## src/rtl/obstacle_scheduler.sv

```systemverilog
// rtl/obstacle_scheduler.sv - obstacle slot pool: spawn, scroll, retire; optional DIFFICULTY_RAMP_EN speed ramp
module obstacle_scheduler #(
  parameter int NSLOT      = 4,
  parameter int SPAWN_X    = 640,
  parameter int SPEED_INIT = 2,
  parameter int SPEED_MAX  = 8,
  parameter int SPEED_STEP = 5,
  parameter int MIN_GAP    = 60
) (
  input  logic                 clk,
  input  logic                 rst,
  input  logic                 frame_tick,
  input  logic                 start,
  input  logic                 collide,
  output logic [1:0]           state,
  output logic [NSLOT-1:0]     obs_valid,
  output logic [NSLOT*10-1:0]  obs_x,
  output logic [NSLOT*2-1:0]   obs_type,
  output logic [3:0]           speed,
  output logic                 pass_pulse,
  output logic [15:0]          pass_cnt
);

  localparam logic [1:0] ST_IDLE   = 2'd0;
  localparam logic [1:0] ST_RUN    = 2'd1;
  localparam logic [1:0] ST_FROZEN = 2'd2;

  localparam logic [9:0]  SPAWN_X10 = 10'(SPAWN_X);
  // Speed register is 4 bits and must never be 0; start value is clamped under the ceiling.
  localparam int          SPEED_TOP  = (SPEED_MAX > 15) ? 15 : SPEED_MAX;
  localparam int          SPEED_BASE = (SPEED_INIT < 1) ? 1 :
                                       ((SPEED_INIT > SPEED_TOP) ? SPEED_TOP : SPEED_INIT);
  localparam logic [3:0]  SPEED_LO   = 4'(SPEED_BASE);
  localparam int          STEP_W     = $clog2(SPEED_STEP + 1);
  localparam logic [15:0] LFSR_SEED  = 16'hACE1;
  localparam logic [15:0] LFSR_TAPS  = 16'hB400;

  logic [15:0]         gap_q, gap_d;
  logic [15:0]         lfsr_q, lfsr_d;
  logic [STEP_W-1:0]   step_q, step_d;
  logic [1:0]          state_d;
  logic [NSLOT-1:0]    valid_d;
  logic [NSLOT*10-1:0] x_d;
  logic [NSLOT*2-1:0]  type_d;
  logic [3:0]          speed_d;
  logic                pulse_d;
  logic [15:0]         cnt_d;
  logic [3:0]          retire_n;
  logic                spawned;
  logic [16:0]         cnt_sum;
  logic [9:0]          slot_x;

  // Next-state: mode changes, per-tick retire/scroll/spawn, LFSR and pass accounting
  always_comb begin
    state_d  = state;
    valid_d  = obs_valid;
    x_d      = obs_x;
    type_d   = obs_type;
    speed_d  = speed;
    pulse_d  = 1'b0;
    cnt_d    = pass_cnt;
    gap_d    = gap_q;
    lfsr_d   = lfsr_q;
    step_d   = step_q;
    retire_n = 4'd0;
    spawned  = 1'b0;
    cnt_sum  = 17'd0;
    slot_x   = 10'd0;
    case (state)
      ST_IDLE, ST_FROZEN: begin
        if (start) begin
          state_d = ST_RUN;
          valid_d = '0;
          x_d     = '0;
          type_d  = '0;
          cnt_d   = 16'd0;
          speed_d = SPEED_LO;
          gap_d   = 16'd0;
          step_d  = '0;
        end
      end
      ST_RUN: begin
        if (collide) begin
          // Collision beats a coincident tick: the board freezes exactly as it stands.
          state_d = ST_FROZEN;
        end else if (frame_tick) begin
          for (int i = 0; i < NSLOT; i++) begin
            slot_x = obs_x[i*10 +: 10];
            if (obs_valid[i]) begin
              if (slot_x <= {6'd0, speed}) begin
                valid_d[i] = 1'b0;
                retire_n   = retire_n + 4'd1;
`ifdef DIFFICULTY_RAMP_EN
                if (step_d == STEP_W'(SPEED_STEP - 1)) begin
                  step_d = '0;
                  if (speed_d < 4'(SPEED_TOP)) speed_d = speed_d + 4'd1;
                end else begin
                  step_d = step_d + STEP_W'(1);
                end
`endif
              end else begin
                x_d[i*10 +: 10] = slot_x - {6'd0, speed};
              end
            end
          end
          if (gap_q != 16'd0) begin
            gap_d = gap_q - 16'd1;
          end else begin
            // Only slots free before this tick are candidates, so a just-retired slot waits a tick.
            for (int i = 0; i < NSLOT; i++) begin
              if (!obs_valid[i] && !spawned) begin
                spawned             = 1'b1;
                valid_d[i]          = 1'b1;
                x_d[i*10 +: 10]     = SPAWN_X10;
                type_d[i*2 +: 2]    = lfsr_q[1:0];
                gap_d               = 16'(MIN_GAP) + {11'd0, lfsr_q[4:0]};
              end
            end
          end
          lfsr_d  = {1'b0, lfsr_q[15:1]} ^ (lfsr_q[0] ? LFSR_TAPS : 16'h0000);
          cnt_sum = {1'b0, pass_cnt} + {13'd0, retire_n};
          cnt_d   = cnt_sum[16] ? 16'hFFFF : cnt_sum[15:0];
          pulse_d = (retire_n != 4'd0);
        end
      end
      default: state_d = ST_IDLE;
    endcase
  end

  // State and output registers with asynchronous active-low reset
  always_ff @(posedge clk or negedge rst) begin
    if (!rst) begin
      state      <= ST_IDLE;
      obs_valid  <= '0;
      obs_x      <= '0;
      obs_type   <= '0;
      speed      <= SPEED_LO;
      pass_pulse <= 1'b0;
      pass_cnt   <= 16'd0;
      gap_q      <= 16'd0;
      lfsr_q     <= LFSR_SEED;
      step_q     <= '0;
    end else begin
      state      <= state_d;
      obs_valid  <= valid_d;
      obs_x      <= x_d;
      obs_type   <= type_d;
      speed      <= speed_d;
      pass_pulse <= pulse_d;
      pass_cnt   <= cnt_d;
      gap_q      <= gap_d;
      lfsr_q     <= lfsr_d;
      step_q     <= step_d;
    end
  end

endmodule
```

## config.mk

```make
export PLATFORM = ihp-sg13g2
export DESIGN_NAME = obstacle_scheduler
export DESIGN_NICKNAME = d
export VERILOG_FILES = /design/src/rtl/obstacle_scheduler.sv
export SDC_FILE = /design/constraint.sdc
export NUM_CORES = 1
export LEC_CHECK = 0
export ABC_AREA = 1
export BUFFER_PORTS_ARGS = -buffer_cell sg13g2_buf_2
export CORE_UTILIZATION = 63
export CTS_CLUSTER_SIZE = 6
export DETAILED_ROUTE_END_ITERATION = 8
export PLACE_DENSITY = 0.88
export RECOVER_POWER = 25
export REMOVE_ABC_BUFFERS = 1
export SLEW_MARGIN = 20
export SYNTH_ARGS = -nofsm -noshare
export SYNTH_HDL_FRONTEND = slang
export SYNTH_SLANG_ARGS = --single-unit
```

## constraint.sdc

```tcl
create_clock -name clk -period 4.3 [get_ports clk]
set_input_delay 0.215 -clock clk [delete_from_list [all_inputs] [get_ports clk]]
set_output_delay 0.215 -clock clk [all_outputs]
set_load 0.05 [all_outputs]
```

Word level (Yosys, flattened, before mapping)
Index checks and enable logic that the tools add are counted.
Widths: inputs -> output; s select.
Storage, ports and cells
  bits in registers: 103
  input port bits: 5
Cells by class
  order comparisons: 4
  multiplexer cells: 98
  add/subtract/negate cells: 10
  reductions and logical operators: 22
  bitwise logic cells: 2
  equal/unequal tests: 12
Operators by type and width (count)
  $mux 16: 12
  $mux 40: 4
  $mux 10: 12
  $mux 4: 22
  $pmux 40 s2: 1
  $pmux 16 s2: 2
  $le 10x2->1 const B: 4
  $sub 10x2->10 const B: 4
  $mux 1: 32
  $mux 8: 4
  $reduce_and 6->1: 4
  $ne 2x2->1 const B: 9
  $add 16x4->17: 1
  $pmux 8 s2: 1
  $reduce_bool 16->1: 1
  $sub 16x1->16 const B: 1
  $xor 15x16->16: 1
  $add 4x1->4 const B: 3
  $mux 2: 6
  $pmux 4 s2: 1
  $add 6x5->7 const A: 1
  $logic_not 1->1: 6
  $ne 6x6->1 const B: 1
  $reduce_and 5->1: 1
  other kinds (12): 14

Longest topological paths before layout
Gate-level depths: netlist of run 1.
  word-level depth: 29
  mapped depth: 26

Worst setup path before layout of run 1
Ideal clock, no wire load.
  kind: flip-flop to flip-flop
  from: register obs_x[1]
  to: register pass_cnt[1]
  path slack: 1765 ps
  library setup time: 130 ps
  cell stages (with the launch flop): 24
  clock period less this slack: 2535 ps
  data arrival time: 2405 ps
  cell sequence: dfrbpq_1 nor2_2 nand2_2 nor2b_2 nand2_2 nand2_2 nand2_2 nand2_2 nand2_1 nand2_2 nand3_1 nand2b_1 xnor2_1 nor2b_2 nor2b_2 nor4_2 nand4_1 nor2_2 nand2_2 nor2_2 nand2_2 buf_8 a21o_1 o21ai_1
Between the ends
  word-level cells in the longest chain between the ends: 29
RTL lines
  start, declared: RTL line 17  | output logic [NSLOT*10-1:0] obs_x,
  start signal, assigned: RTL line 135  | obs_x <= '0;
  start signal, assigned: RTL line 146  | obs_x <= x_d;
  $le 10x2->1 (*): RTL line 90  | if (slot_x <= {6'd0, speed}) begin
  $mux 1 (*): RTL line 90
  $mux 1 (*): RTL line 89  | if (obs_valid[i]) begin
  $mux 4 (*): RTL line 86  | end else if (frame_tick) begin
  $mux 4 (*): RTL line 83  | if (collide) begin
  $mux 4 (*): RTL line 69  | case (state)
  $add 4x1->4: RTL line 92  | retire_n = retire_n + 4'd1;
  $mux 4: RTL line 90
  [13 not listed]
  $mux 4 (*): RTL line 86
  $mux 4 (*): RTL line 83
  $mux 4 (*): RTL line 69
  $add 16x4->17 (*): RTL line 121  | cnt_sum = {1'b0, pass_cnt} + {13'd0, retire_n};
  $mux 16 (*): RTL line 122  | cnt_d = cnt_sum[16] ? 16'hFFFF : cnt_sum[15:0];
  $mux 16 (*): RTL line 86
  $mux 16 (*): RTL line 83
  $pmux 16 s2 (*): RTL line 69
  end signal, assigned: RTL line 150  | pass_cnt <= cnt_d;
  end, declared: RTL line 21  | output logic [15:0] pass_cnt
Mark *: on every way between the ends. The rest lies on a longest branch, timed or not. The select of a mux whose other input is x is not followed.
A chain may end at the register's enable or synchronous reset.

Worst setup path after layout of run 1
  from: register obs_x[1]
  to: register pass_cnt[4]
Same word-level chain as after synthesis.

==> impl_metrics.toml, run 1 <==
[outcome]
outcome = "complete, but fails checks"
violations = "fanout limit"

[finish]
seqCellArea_sq_um = 4850
fill_cells = 639
fin_nets = 799
multi_input_area_sq_um = 4300
drive_gt1_share_pct = 15.8
stdcell_area_sq_um = 11200
instances_no_fill = 805
num_antenna_cells = 0
area_growth_syn_to_layout_pct = 12.3
utilization_pct = 73.9

[sta]
rsz0062_at_grt = "no"
drv_fanout = 1
final.period_utilization_pct = 72.4
maxSlewViolCount = 0
fin_crit_ps = 3110
max_slew_margin_pct = 83.6
setup_viol = 0
final_hold_viol_count = 0
fmax_ghz = 0.321
worstMarginPinSlew_ps = 412
setup_tns_ps = 0
worst_clock_skew_ps = 4.11

[floorplan]
start_util_pct = 65.8
nWellTaps = 0
core_area_sq_um = 15200
die_w_um = 161
row_count = 32
ios = 80
die_h_um = 161
dieArea_sq_um = 25800

[synth]
synth_area_leaders = "dfrbpq_1, o21ai_1, nand2_1"
synth_cells = 684
synth.area.mux_share_pct = 0.546
yosysUniqueCellTypes = 31
yosysTopAreaCell = "dfrbpq_1"
ys_seq_area_share_pct = 48.7
synth-simple-area-share_pct = 22.5
synth_compound_area_share_pct = 14.9
avgSynthCellArea_sq_um = 14.6
synth_top_area_share_pct = 48.7
synth_top_flop_cell = "dfrbpq_1"
ys_warn_count = 1
netlist_area_sq_um = 9960
yosys.area_share.xor_xnor_pct = 5.24
ys_seq_elements = 99
synth_comb_area_leader = "simple AND/OR/NAND/NOR gates"

[setup_path]
cp.required_ps = 4510
critPathLaunchType = "flip-flop"
rr_worst_depth = 22
cp.arrival_ps = 3320
setup.worst_path.end_class = "flip-flop"
critPathKind = "reg -> reg"
crit_path_max_fanout = 6

[clock_tree]
holdBufCountCts = 0
cts_inserted_buffers = 17
clockRootBuffer = "buf_4"
clk_latency_ps = 340
cts_sinks = 99
clockBufferDepth = 2
cts_setup_buffers = 0
cts.clk_slew.worst_paths_ps = 40
htreeDepth = 4
post_cts_resize_count = 0
cts_tree = "done"

[global_routing]
grt_pass1_vias = 4898
grt_use_total_pct = 9.99
grt.busiest_layer = "Metal2"
grtUsagemetal2_pct = 26.3
grt_overflow_total = 0
antenna_found_initial = 0
grt_max_degree = 17
use_metal3_pct = 14.8
grt_pass1_wl_um = 30600
metal4_usage_pct = 0.298

[pwr]
clkPwrFrac_pct = 17.8
pwr-share-seq_pct = 55.5
p_switching_mw = 0.883
p_int_mw = 2.07
power.share.switching_pct = 29.9
combPwrFrac_pct = 26.7
p_leak_nw = 325
power_density_nw_per_um2 = 264
total_power_mw = 2.95
ir_drop_mv = 4.86

[placed_design]
port_buffers = 71
dpl-instance-area_sq_um = 10700
dpl.hpwl_um = 14600
place_inst = 775
gp_congestion = 0.482

[min_path]
hold_path_class = "in -> reg"
whs_path_depth = 4

[route]
drt-total-wl_um = 19000
ant_nets = 0
vias_per_cell = 6.22
route.detailed.drc = 0
drt-initial-drc-count = 323
first_pass_iters = 4
vias = 5009
wl_per_cell_um = 23.5

[flow_run]
cap_violations = 0
worst max-delay path, stage by stage, from the launching register on:
cell	delay [ps]
dfrbpq_1	230
nor2_2	110
nand2_2	80
nor2b_2	110
nand2_2	90
nand2_2	60
nand3_1	140
nand3_1	100
nand3_1	180
nand2b_1	170
xnor2_1	140
nor2b_2	140
nor2b_2	50
nor4_2	180
nand4_1	330
nor2_2	160
nand2_2	80
nor2_2	100
nand2_2	120
buf_1	190
o21ai_1	80
nand2_1	90
o21ai_1	50
path summary, 6_finish.rpt:
check                           slack (ps)  startpoint           to
worst min-delay path                   100       start     state[1]
worst max register to register        1190    obs_x[1]  pass_cnt[4]
worst max-delay path                  1190    obs_x[1]  pass_cnt[4]
max in group asynchronous             3220         rst    obs_x[36]
min in group asynchronous              200         rst  obs_type[5]
worst min register to register         280   gap_q[15]    gap_q[15]
layer usage:
layer	vias to the layer above	routed length, um
Metal4	3	851
Metal5	-	34
Metal3	176	7850
Metal1	2526	-
Metal2	2304	10200
power groups by stage:
stage	clock [mW]	sequential, mW	combinational, mW
floorplan	0	1.75	0.437
global placement	0	1.64	0.744
detailed placement	0	1.65	0.777
CTS	0.534	1.64	0.785
global route	0.569	1.65	0.866
finish	0.526	1.64	0.788
Yosys cell counts (all sizes together) (2+ instances only):
cell type / number
a21o: 12
a21oi: 37
a22oi: 16
and2: 3
buf: 32
dfrbpq: 99
inv: 99
mux2: 3
nand2: 91
nand2b: 12
nand3: 55
nand3b: 4
nand4: 5
nor2: 69
nor2b: 6
nor3: 13
nor4: 2
o21ai: 88
xnor2: 29
xor2: 7
per-stage QoR:
step / setup WS (ps) / hold WS (ps)
2_1_floorplan: 630 / 256
3_3_place_gp: 1480 / 265
3_5_place_dp: 1270 / 270
4_1_cts: 1250 / 76.3
5_1_grt: 877 / 72.6
6_report: 1190 / 97.8
cell usage in the layout, fill, tap and decap left out:
cell type / n
nand2b_1: 12
xnor2_1: 29
and2_1: 3
inv_2: 2
a21oi_1: 33
nand2_2: 15
dfrbpq_1: 99
nor2b_1: 3
inv_1: 110
a21o_1: 12
nor3_2: 5
a21oi_2: 4
buf_1: 47
nor3_1: 8
nor2b_2: 3
nor2_1: 59
a22oi_1: 16
buf_2: 70
nor2_2: 10
mux2_1: 3
nor4_1: 1
nand4_1: 5
xor2_1: 7
o21ai_1: 88
nand2_1: 76
tielo: 7
buf_8: 16
buf_4: 1
nand3_1: 55
nor4_2: 1
nand3b_1: 4
tiehi: 1
kinds of logic after synthesis:
group | Yosys count
AO/OA/AOI/OAI | 153
XOR/XNOR | 36
buffers and inverters | 131
flip-flops | 99
multiplexers | 3
other | 2
AND/OR/NAND/NOR | 260
final cells by class:
| cell class | count | area share, % |
|---|---|---|
| Clock buffer | 17 | 3.50 |
| Clock inverter | 13 | 0.632 |
| Inverter | 99 | 4.85 |
| Multi-Input combinational cell | 452 | 38.5 |
| Sequential cell | 99 | 43.3 |
| Tie cell | 8 | 0.519 |
| Timing Repair Buffer | 117 | 8.72 |
sequential cells by signal, summed over array words and instances (netlist names):
name        flops
obs_type        8
obs_x          36
pass_cnt       16
obs_valid       4
pass_pulse      1
lfsr_q         16
state           2
gap_q          16
No activity file was read; power rests on OpenSTA's default activity.
==> inputs of run 2 (changes only) <==
--- a/config.mk
+++ b/config.mk
@@ -7,10 +7,10 @@
 export LEC_CHECK = 0
 export ABC_AREA = 1
 export BUFFER_PORTS_ARGS = -buffer_cell sg13g2_buf_2
-export CORE_UTILIZATION = 63
+export CORE_UTILIZATION = 58
 export CTS_CLUSTER_SIZE = 6
 export DETAILED_ROUTE_END_ITERATION = 8
-export PLACE_DENSITY = 0.88
+export PLACE_DENSITY = 0.82
 export RECOVER_POWER = 25
 export REMOVE_ABC_BUFFERS = 1
 export SLEW_MARGIN = 20
==> constraint.sdc (replaced) <==
create_clock -name clk -period 2.9 [get_ports clk]
set_input_delay 0.145 -clock clk [delete_from_list [all_inputs] [get_ports clk]]
set_output_delay 0.145 -clock clk [all_outputs]
set_load 0.05 [all_outputs]
==> run 2 against run 1 <==
The flow still finishes with violations (fanout limit); largest cell class unchanged; clock power rose by 50%; via count rose by 4.7%; routed wire length is 4.6% higher; core utilization down 5.0 points; worst setup slack got worse by 1100 ps; critical endpoint is now pass_cnt[2]; sequential power increased by 48%.
==> impl_metrics.toml, run 2 (synthesis results as in run 1) <==
[route]
first_pass_iters = 4
route.detailed.drc = 0
ant_nets = 0
wl_per_cell_um = 23.4
drt-total-wl_um = 19800
drt-initial-drc-count = 370
vias = 5245
vias_per_cell = 6.19

[sta]
fin_crit_ps = 2840
worst_clock_skew_ps = 6.26
max_slew_margin_pct = 84.8
fmax_ghz = 0.352
drv_fanout = 1
setup_viol = 0
worstMarginPinSlew_ps = 381
maxSlewViolCount = 0
final.period_utilization_pct = 97.9
fin_ws_ps = 62.3
final_hold_viol_count = 0
rsz0062_at_grt = "yes"
setup_tns_ps = 0
whs_ps = 20.5

[global_routing]
grt_use_total_pct = 9.49
antenna_found_initial = 0
grt_pass1_wl_um = 30800
grt_max_degree = 17
grt_pass1_vias = 4769
grt_overflow_total = 0

[floorplan]
row_count = 34
start_util_pct = 59.4
die_w_um = 166
core_area_sq_um = 16800
dieArea_sq_um = 27600
die_h_um = 166
nWellTaps = 0
ios = 80

[pwr]
power.share.switching_pct = 29.7
clkPwrFrac_pct = 17.9
combPwrFrac_pct = 27.0
pwr-share-seq_pct = 55.2
ir_drop_mv = 4.92
p_int_mw = 3.09
power_density_nw_per_um2 = 381
p_leak_nw = 402
p_switching_mw = 1.31

[setup_path]
cp.required_ps = 3130
crit_buf_inv = 17
cp.arrival_ps = 3060
crit_path_max_incr_delay_ps = 220
setup.worst_path.end_class = "flip-flop"
critPathLaunchType = "flip-flop"
critPathKind = "reg -> reg"
slowest_stage = "dfrbpq_2"
cpMostUsedCell = "buf_1"
critical_path.top_delay_family = "buffers and inverters"
crit_path_max_fanout = 6

[finish]
stdcell_area_sq_um = 11600
num_antenna_cells = 0
layout.cells.most_common = "inv_1"
top_register = "obs_x"
fill_cells = 771
largest_reg_flops = 36
utilization_pct = 68.9
final_cell_mix = "inv_1, dfrbpq_1, o21ai_1"
area_growth_syn_to_layout_pct = 16.0
fin_nets = 841
drive_gt1_share_pct = 16.6

[placed_design]
port_buffers = 71
dp_slack_ps = 61.1
dpl.hpwl_um = 14900
dpl-instance-area_sq_um = 10800
gp_congestion = 0.505

[clock_tree]
cts_tree = "done"
cts_inserted_buffers = 17
htreeDepth = 4
clk_latency_ps = 340
holdBufCountCts = 0
clockBufferDepth = 2
cts.clk_slew.worst_paths_ps = 40
clockRootBuffer = "buf_4"
cts_sinks = 99

[outcome]
outcome = "complete, but fails checks"
violations = "fanout limit"

[flow_run]
cap_violations = 0

[min_path]
hold_path_class = "in -> reg"
[run 2: cell types whose count changed in the layout (fill, tap and decap cells not counted), sizes merged]
cell,before,now
buf,134,176
[run 2: repair_timing]
item	in CTS	in global routing
endpoints found under the setup margin	0	33
setup buffers	0	39
resized for setup	0	13
[run 2: worst reg2reg max path: cells and delay by family (launching register included)]
family	cells	stage delay, ps
and+or+nand+nor	9	780
AOI/OAI and AO/OA	2	190
xor gates and xnor gates	2	250
DFF	1	220
buffers and inverters	17	1280
[run 2: cell type report]
type	count	area [sq um]	share of cell area, %
Clock buffer	17	392	3.39
Inverter	99	546	4.72
Sequential cell	99	4850	42.0
Timing Repair Buffer	159	1300	11.3
Tie cell	8	58.1	0.502
Clock inverter	13	70.8	0.612
Multi-Input combinational cell	452	4340	37.5
[run 2: routing by layer]
layer   global-route usage, %  wire [um]  up-vias
Metal5                      0         20        -
Metal4                  0.230       1540        2
Metal3                   13.0       7980      287
Metal2                   26.4      10300     2342
Metal1                      -          -     2614
[run 2: path summary, 6_finish.rpt]
| kind | cells after the start | endpoint | start | slack, ps |
|---|---|---|---|---|
| hold / removal | 4 | state[1] | start | 20 |
| min in group asynchronous | 1 | pass_cnt[1] | rst | 150 |
| max in group asynchronous | 4 | gap_q[10] | rst | 1970 |
| setup / recovery | 30 | pass_cnt[2] | obs_x[1] | 60 |
| setup reg to reg | 30 | pass_cnt[2] | obs_x[1] | 60 |
| hold reg to reg | 2 | gap_q[15] | gap_q[15] | 280 |
[run 2: per-stage QoR]
step	instances	power [mW]
floorplan	658	3.24
global placement	778	3.54
detailed placement	778	3.59
CTS	808	4.38
global route	847	4.62
finish	847	4.40
[run 2: power groups by stage]
| stage | sequential [mW] | clock (mW) | combinational, mW |
|---|---|---|---|
| after floorplan | 2.59 | 0 | 0.647 |
| after global placement | 2.43 | 0 | 1.11 |
| after detailed placement | 2.45 | 0 | 1.14 |
| after CTS | 2.42 | 0.798 | 1.16 |
| after global routing | 2.46 | 0.853 | 1.30 |
| final | 2.43 | 0.787 | 1.19 |
==> inputs of run 3 (changes only) <==
--- a/config.mk
+++ b/config.mk
@@ -7,6 +7,7 @@
 export LEC_CHECK = 0
 export ABC_AREA = 1
 export BUFFER_PORTS_ARGS = -buffer_cell sg13g2_buf_2
+export CORE_ASPECT_RATIO = 0.5
 export CORE_UTILIZATION = 58
 export CTS_CLUSTER_SIZE = 6
 export DETAILED_ROUTE_END_ITERATION = 8
==> run 3 against run 2 <==
Sequential share of layout area is 0.75 points lower; largest cell class unchanged; the run still ends with fanout limit unresolved; critical path type unchanged; design area up 2.0%; core utilization increased by 1.4 points; register-to-register slack gained 130 ps.
==> impl_metrics.toml, run 3 (synthesis results as in run 1) <==
[floorplan]
core_area_sq_um = 16800
die_h_um = 128
ios = 80
start_util_pct = 59.4
die_w_um = 220
dieArea_sq_um = 28100
row_count = 24
nWellTaps = 0

[outcome]
violations = "fanout limit"
outcome = "complete, but fails checks"

[setup_path]
critPathLaunchType = "flip-flop"
setup.worst_path.end_class = "flip-flop"
cp.required_ps = 3060
worstSetupStartpoint = "obs_x[17]"
critPathKind = "reg -> reg"
cp.arrival_ps = 2870
crit_path_max_fanout = 8
slowest_stage = "dfrbpq_1"
reg2reg_slack_ps = 200
crit_path_max_incr_delay_ps = 220
worstReg2RegStart = "obs_x[17]"
path_cells = "nor2_2, nand2_2, nor3_2, nand3_1, buf_1, nand2_1, nand2_2, nand3_1, buf_1, nand2_1, nor2_2, a21oi_2, nor2b_2, nor2b_2, nor4_2, nand4_1, nor2_2, nand2_2, nor2_2, nand2_2, buf_8, o21ai_1, nand2_1, o21ai_1"

[finish]
seqCellArea_sq_um = 4860
num_antenna_cells = 0
area_growth_syn_to_layout_pct = 18.3
fin_nets = 820
utilization_pct = 70.3
layout.cells.most_common = "inv_1"
top_register = "obs_x"
stdcell_area_sq_um = 11800
largest_reg_flops = 36
fill_cells = 777
multi_input_area_sq_um = 4350
drive_gt1_share_pct = 17.8
final_cell_mix = "inv_1, dfrbpq_1, o21ai_1"

[clock_tree]
cts_inserted_buffers = 17
cts_tree = "done"
cts_sinks = 99
clk_latency_ps = 290
clockBufferDepth = 2
clockRootBuffer = "buf_8"
htreeDepth = 4
cts.clk_slew.worst_paths_ps = 30

[sta]
max_slew_margin_pct = 82.3
rsz0062_at_grt = "yes"
worst_clock_skew_ps = 4.57
drv_fanout = 1
final_hold_viol_count = 0
maxSlewViolCount = 0
final.period_utilization_pct = 93.3
worstMarginPinSlew_ps = 443
fin_crit_ps = 2700
fmax_ghz = 0.370
setup_viol = 0

[route]
drt-total-wl_um = 19400
metal3_length_um = 8170
ant_nets = 0
metal4_wirelength_um = 749
wl_metal2_um = 10400
vias_per_cell = 6.06
route.detailed.drc = 0
first_pass_iters = 5
drt-initial-drc-count = 368
wl_per_cell_um = 23.5
vias = 5008

[min_path]
hold_start = "start"
hold_path_class = "in -> reg"

[pwr]
ir_drop_mv = 5.62
p_leak_nw = 389
power_density_nw_per_um2 = 414

[global_routing]
grt_pass1_vias = 4831
grt_overflow_total = 0
grt_use_total_pct = 9.07
grt_pass1_wl_um = 30200
antenna_found_initial = 0
grt_max_degree = 17

[placed_design]
port_buffers = 71
dpl.hpwl_um = 14000
gp_congestion = 0.470
dpl-instance-area_sq_um = 10700

[flow_run]
cap_violations = 0
run 3: cell types whose count changed in the layout (fill, tap and decap cells not counted), sizes merged:
cell  change
buf      -21
run 3: metrics by stage:
step	hold WS (ps)	setup slack, ps	cells	TNS (ps)	power, mW
2_1_floorplan	242	-770	658	-32440	3.24
3_3_place_gp	267	301	776	0	3.56
3_5_place_dp	271	94.8	776	0	3.60
4_1_cts	48.1	57.5	806	0	4.87
5_1_grt	60.1	-60.8	826	-324	5.10
6_report	69.2	195	826	0	4.88
run 3: layer usage:
layer,global-route usage [%],part of all wire [%],up-vias
Metal1,-,-,2565
Metal2,22.9,54,2296
Metal3,14.1,42,134
Metal4,0.440,3.9,13
Metal5,0,0.34,-
run 3: final cells by class:
type                            instances  share of cell area [%]
Tie cell                                8                   0.493
Clock buffer                           17                    6.36
Inverter                               99                    4.63
Sequential cell                        99                    41.2
Timing Repair Buffer                  138                    9.78
Multi-Input combinational cell        452                    36.9
Clock inverter                         13                   0.600
run 3: critical path, delay by kind of cell (launching register included):
family	cells	cell delay, ps
AOI/OAI and AO/OA	3	200
and+or+nand+nor	18	1830
buffers and inverters	3	320
DFF	1	220
run 3: timing repair:
action | 4_1_cts | 5_1_grt
setup buffers | 0 | 20
hold buffers | 0 | 0
gates resized for setup | 0 | 21
endpoints found under the setup margin | 0 | 19
run 3: report_power, final:
part           switching (mW)  internal, mW  total, mW
Sequential              0.171          2.27       2.44
Clock                   0.422         0.839       1.26
Combinational           0.787         0.392       1.18
run 3: final timing paths:
| path | depth (start not counted) | to |
|---|---|---|
| setup reg to reg | 24 | pass_cnt[4] |
| setup / recovery | 24 | pass_cnt[4] |
| hold / removal | 4 | state[1] |
| max in group asynchronous | 4 | obs_x[5] |
| min in group asynchronous | 1 | pass_cnt[2] |
| hold reg to reg | 1 | lfsr_q[7] |
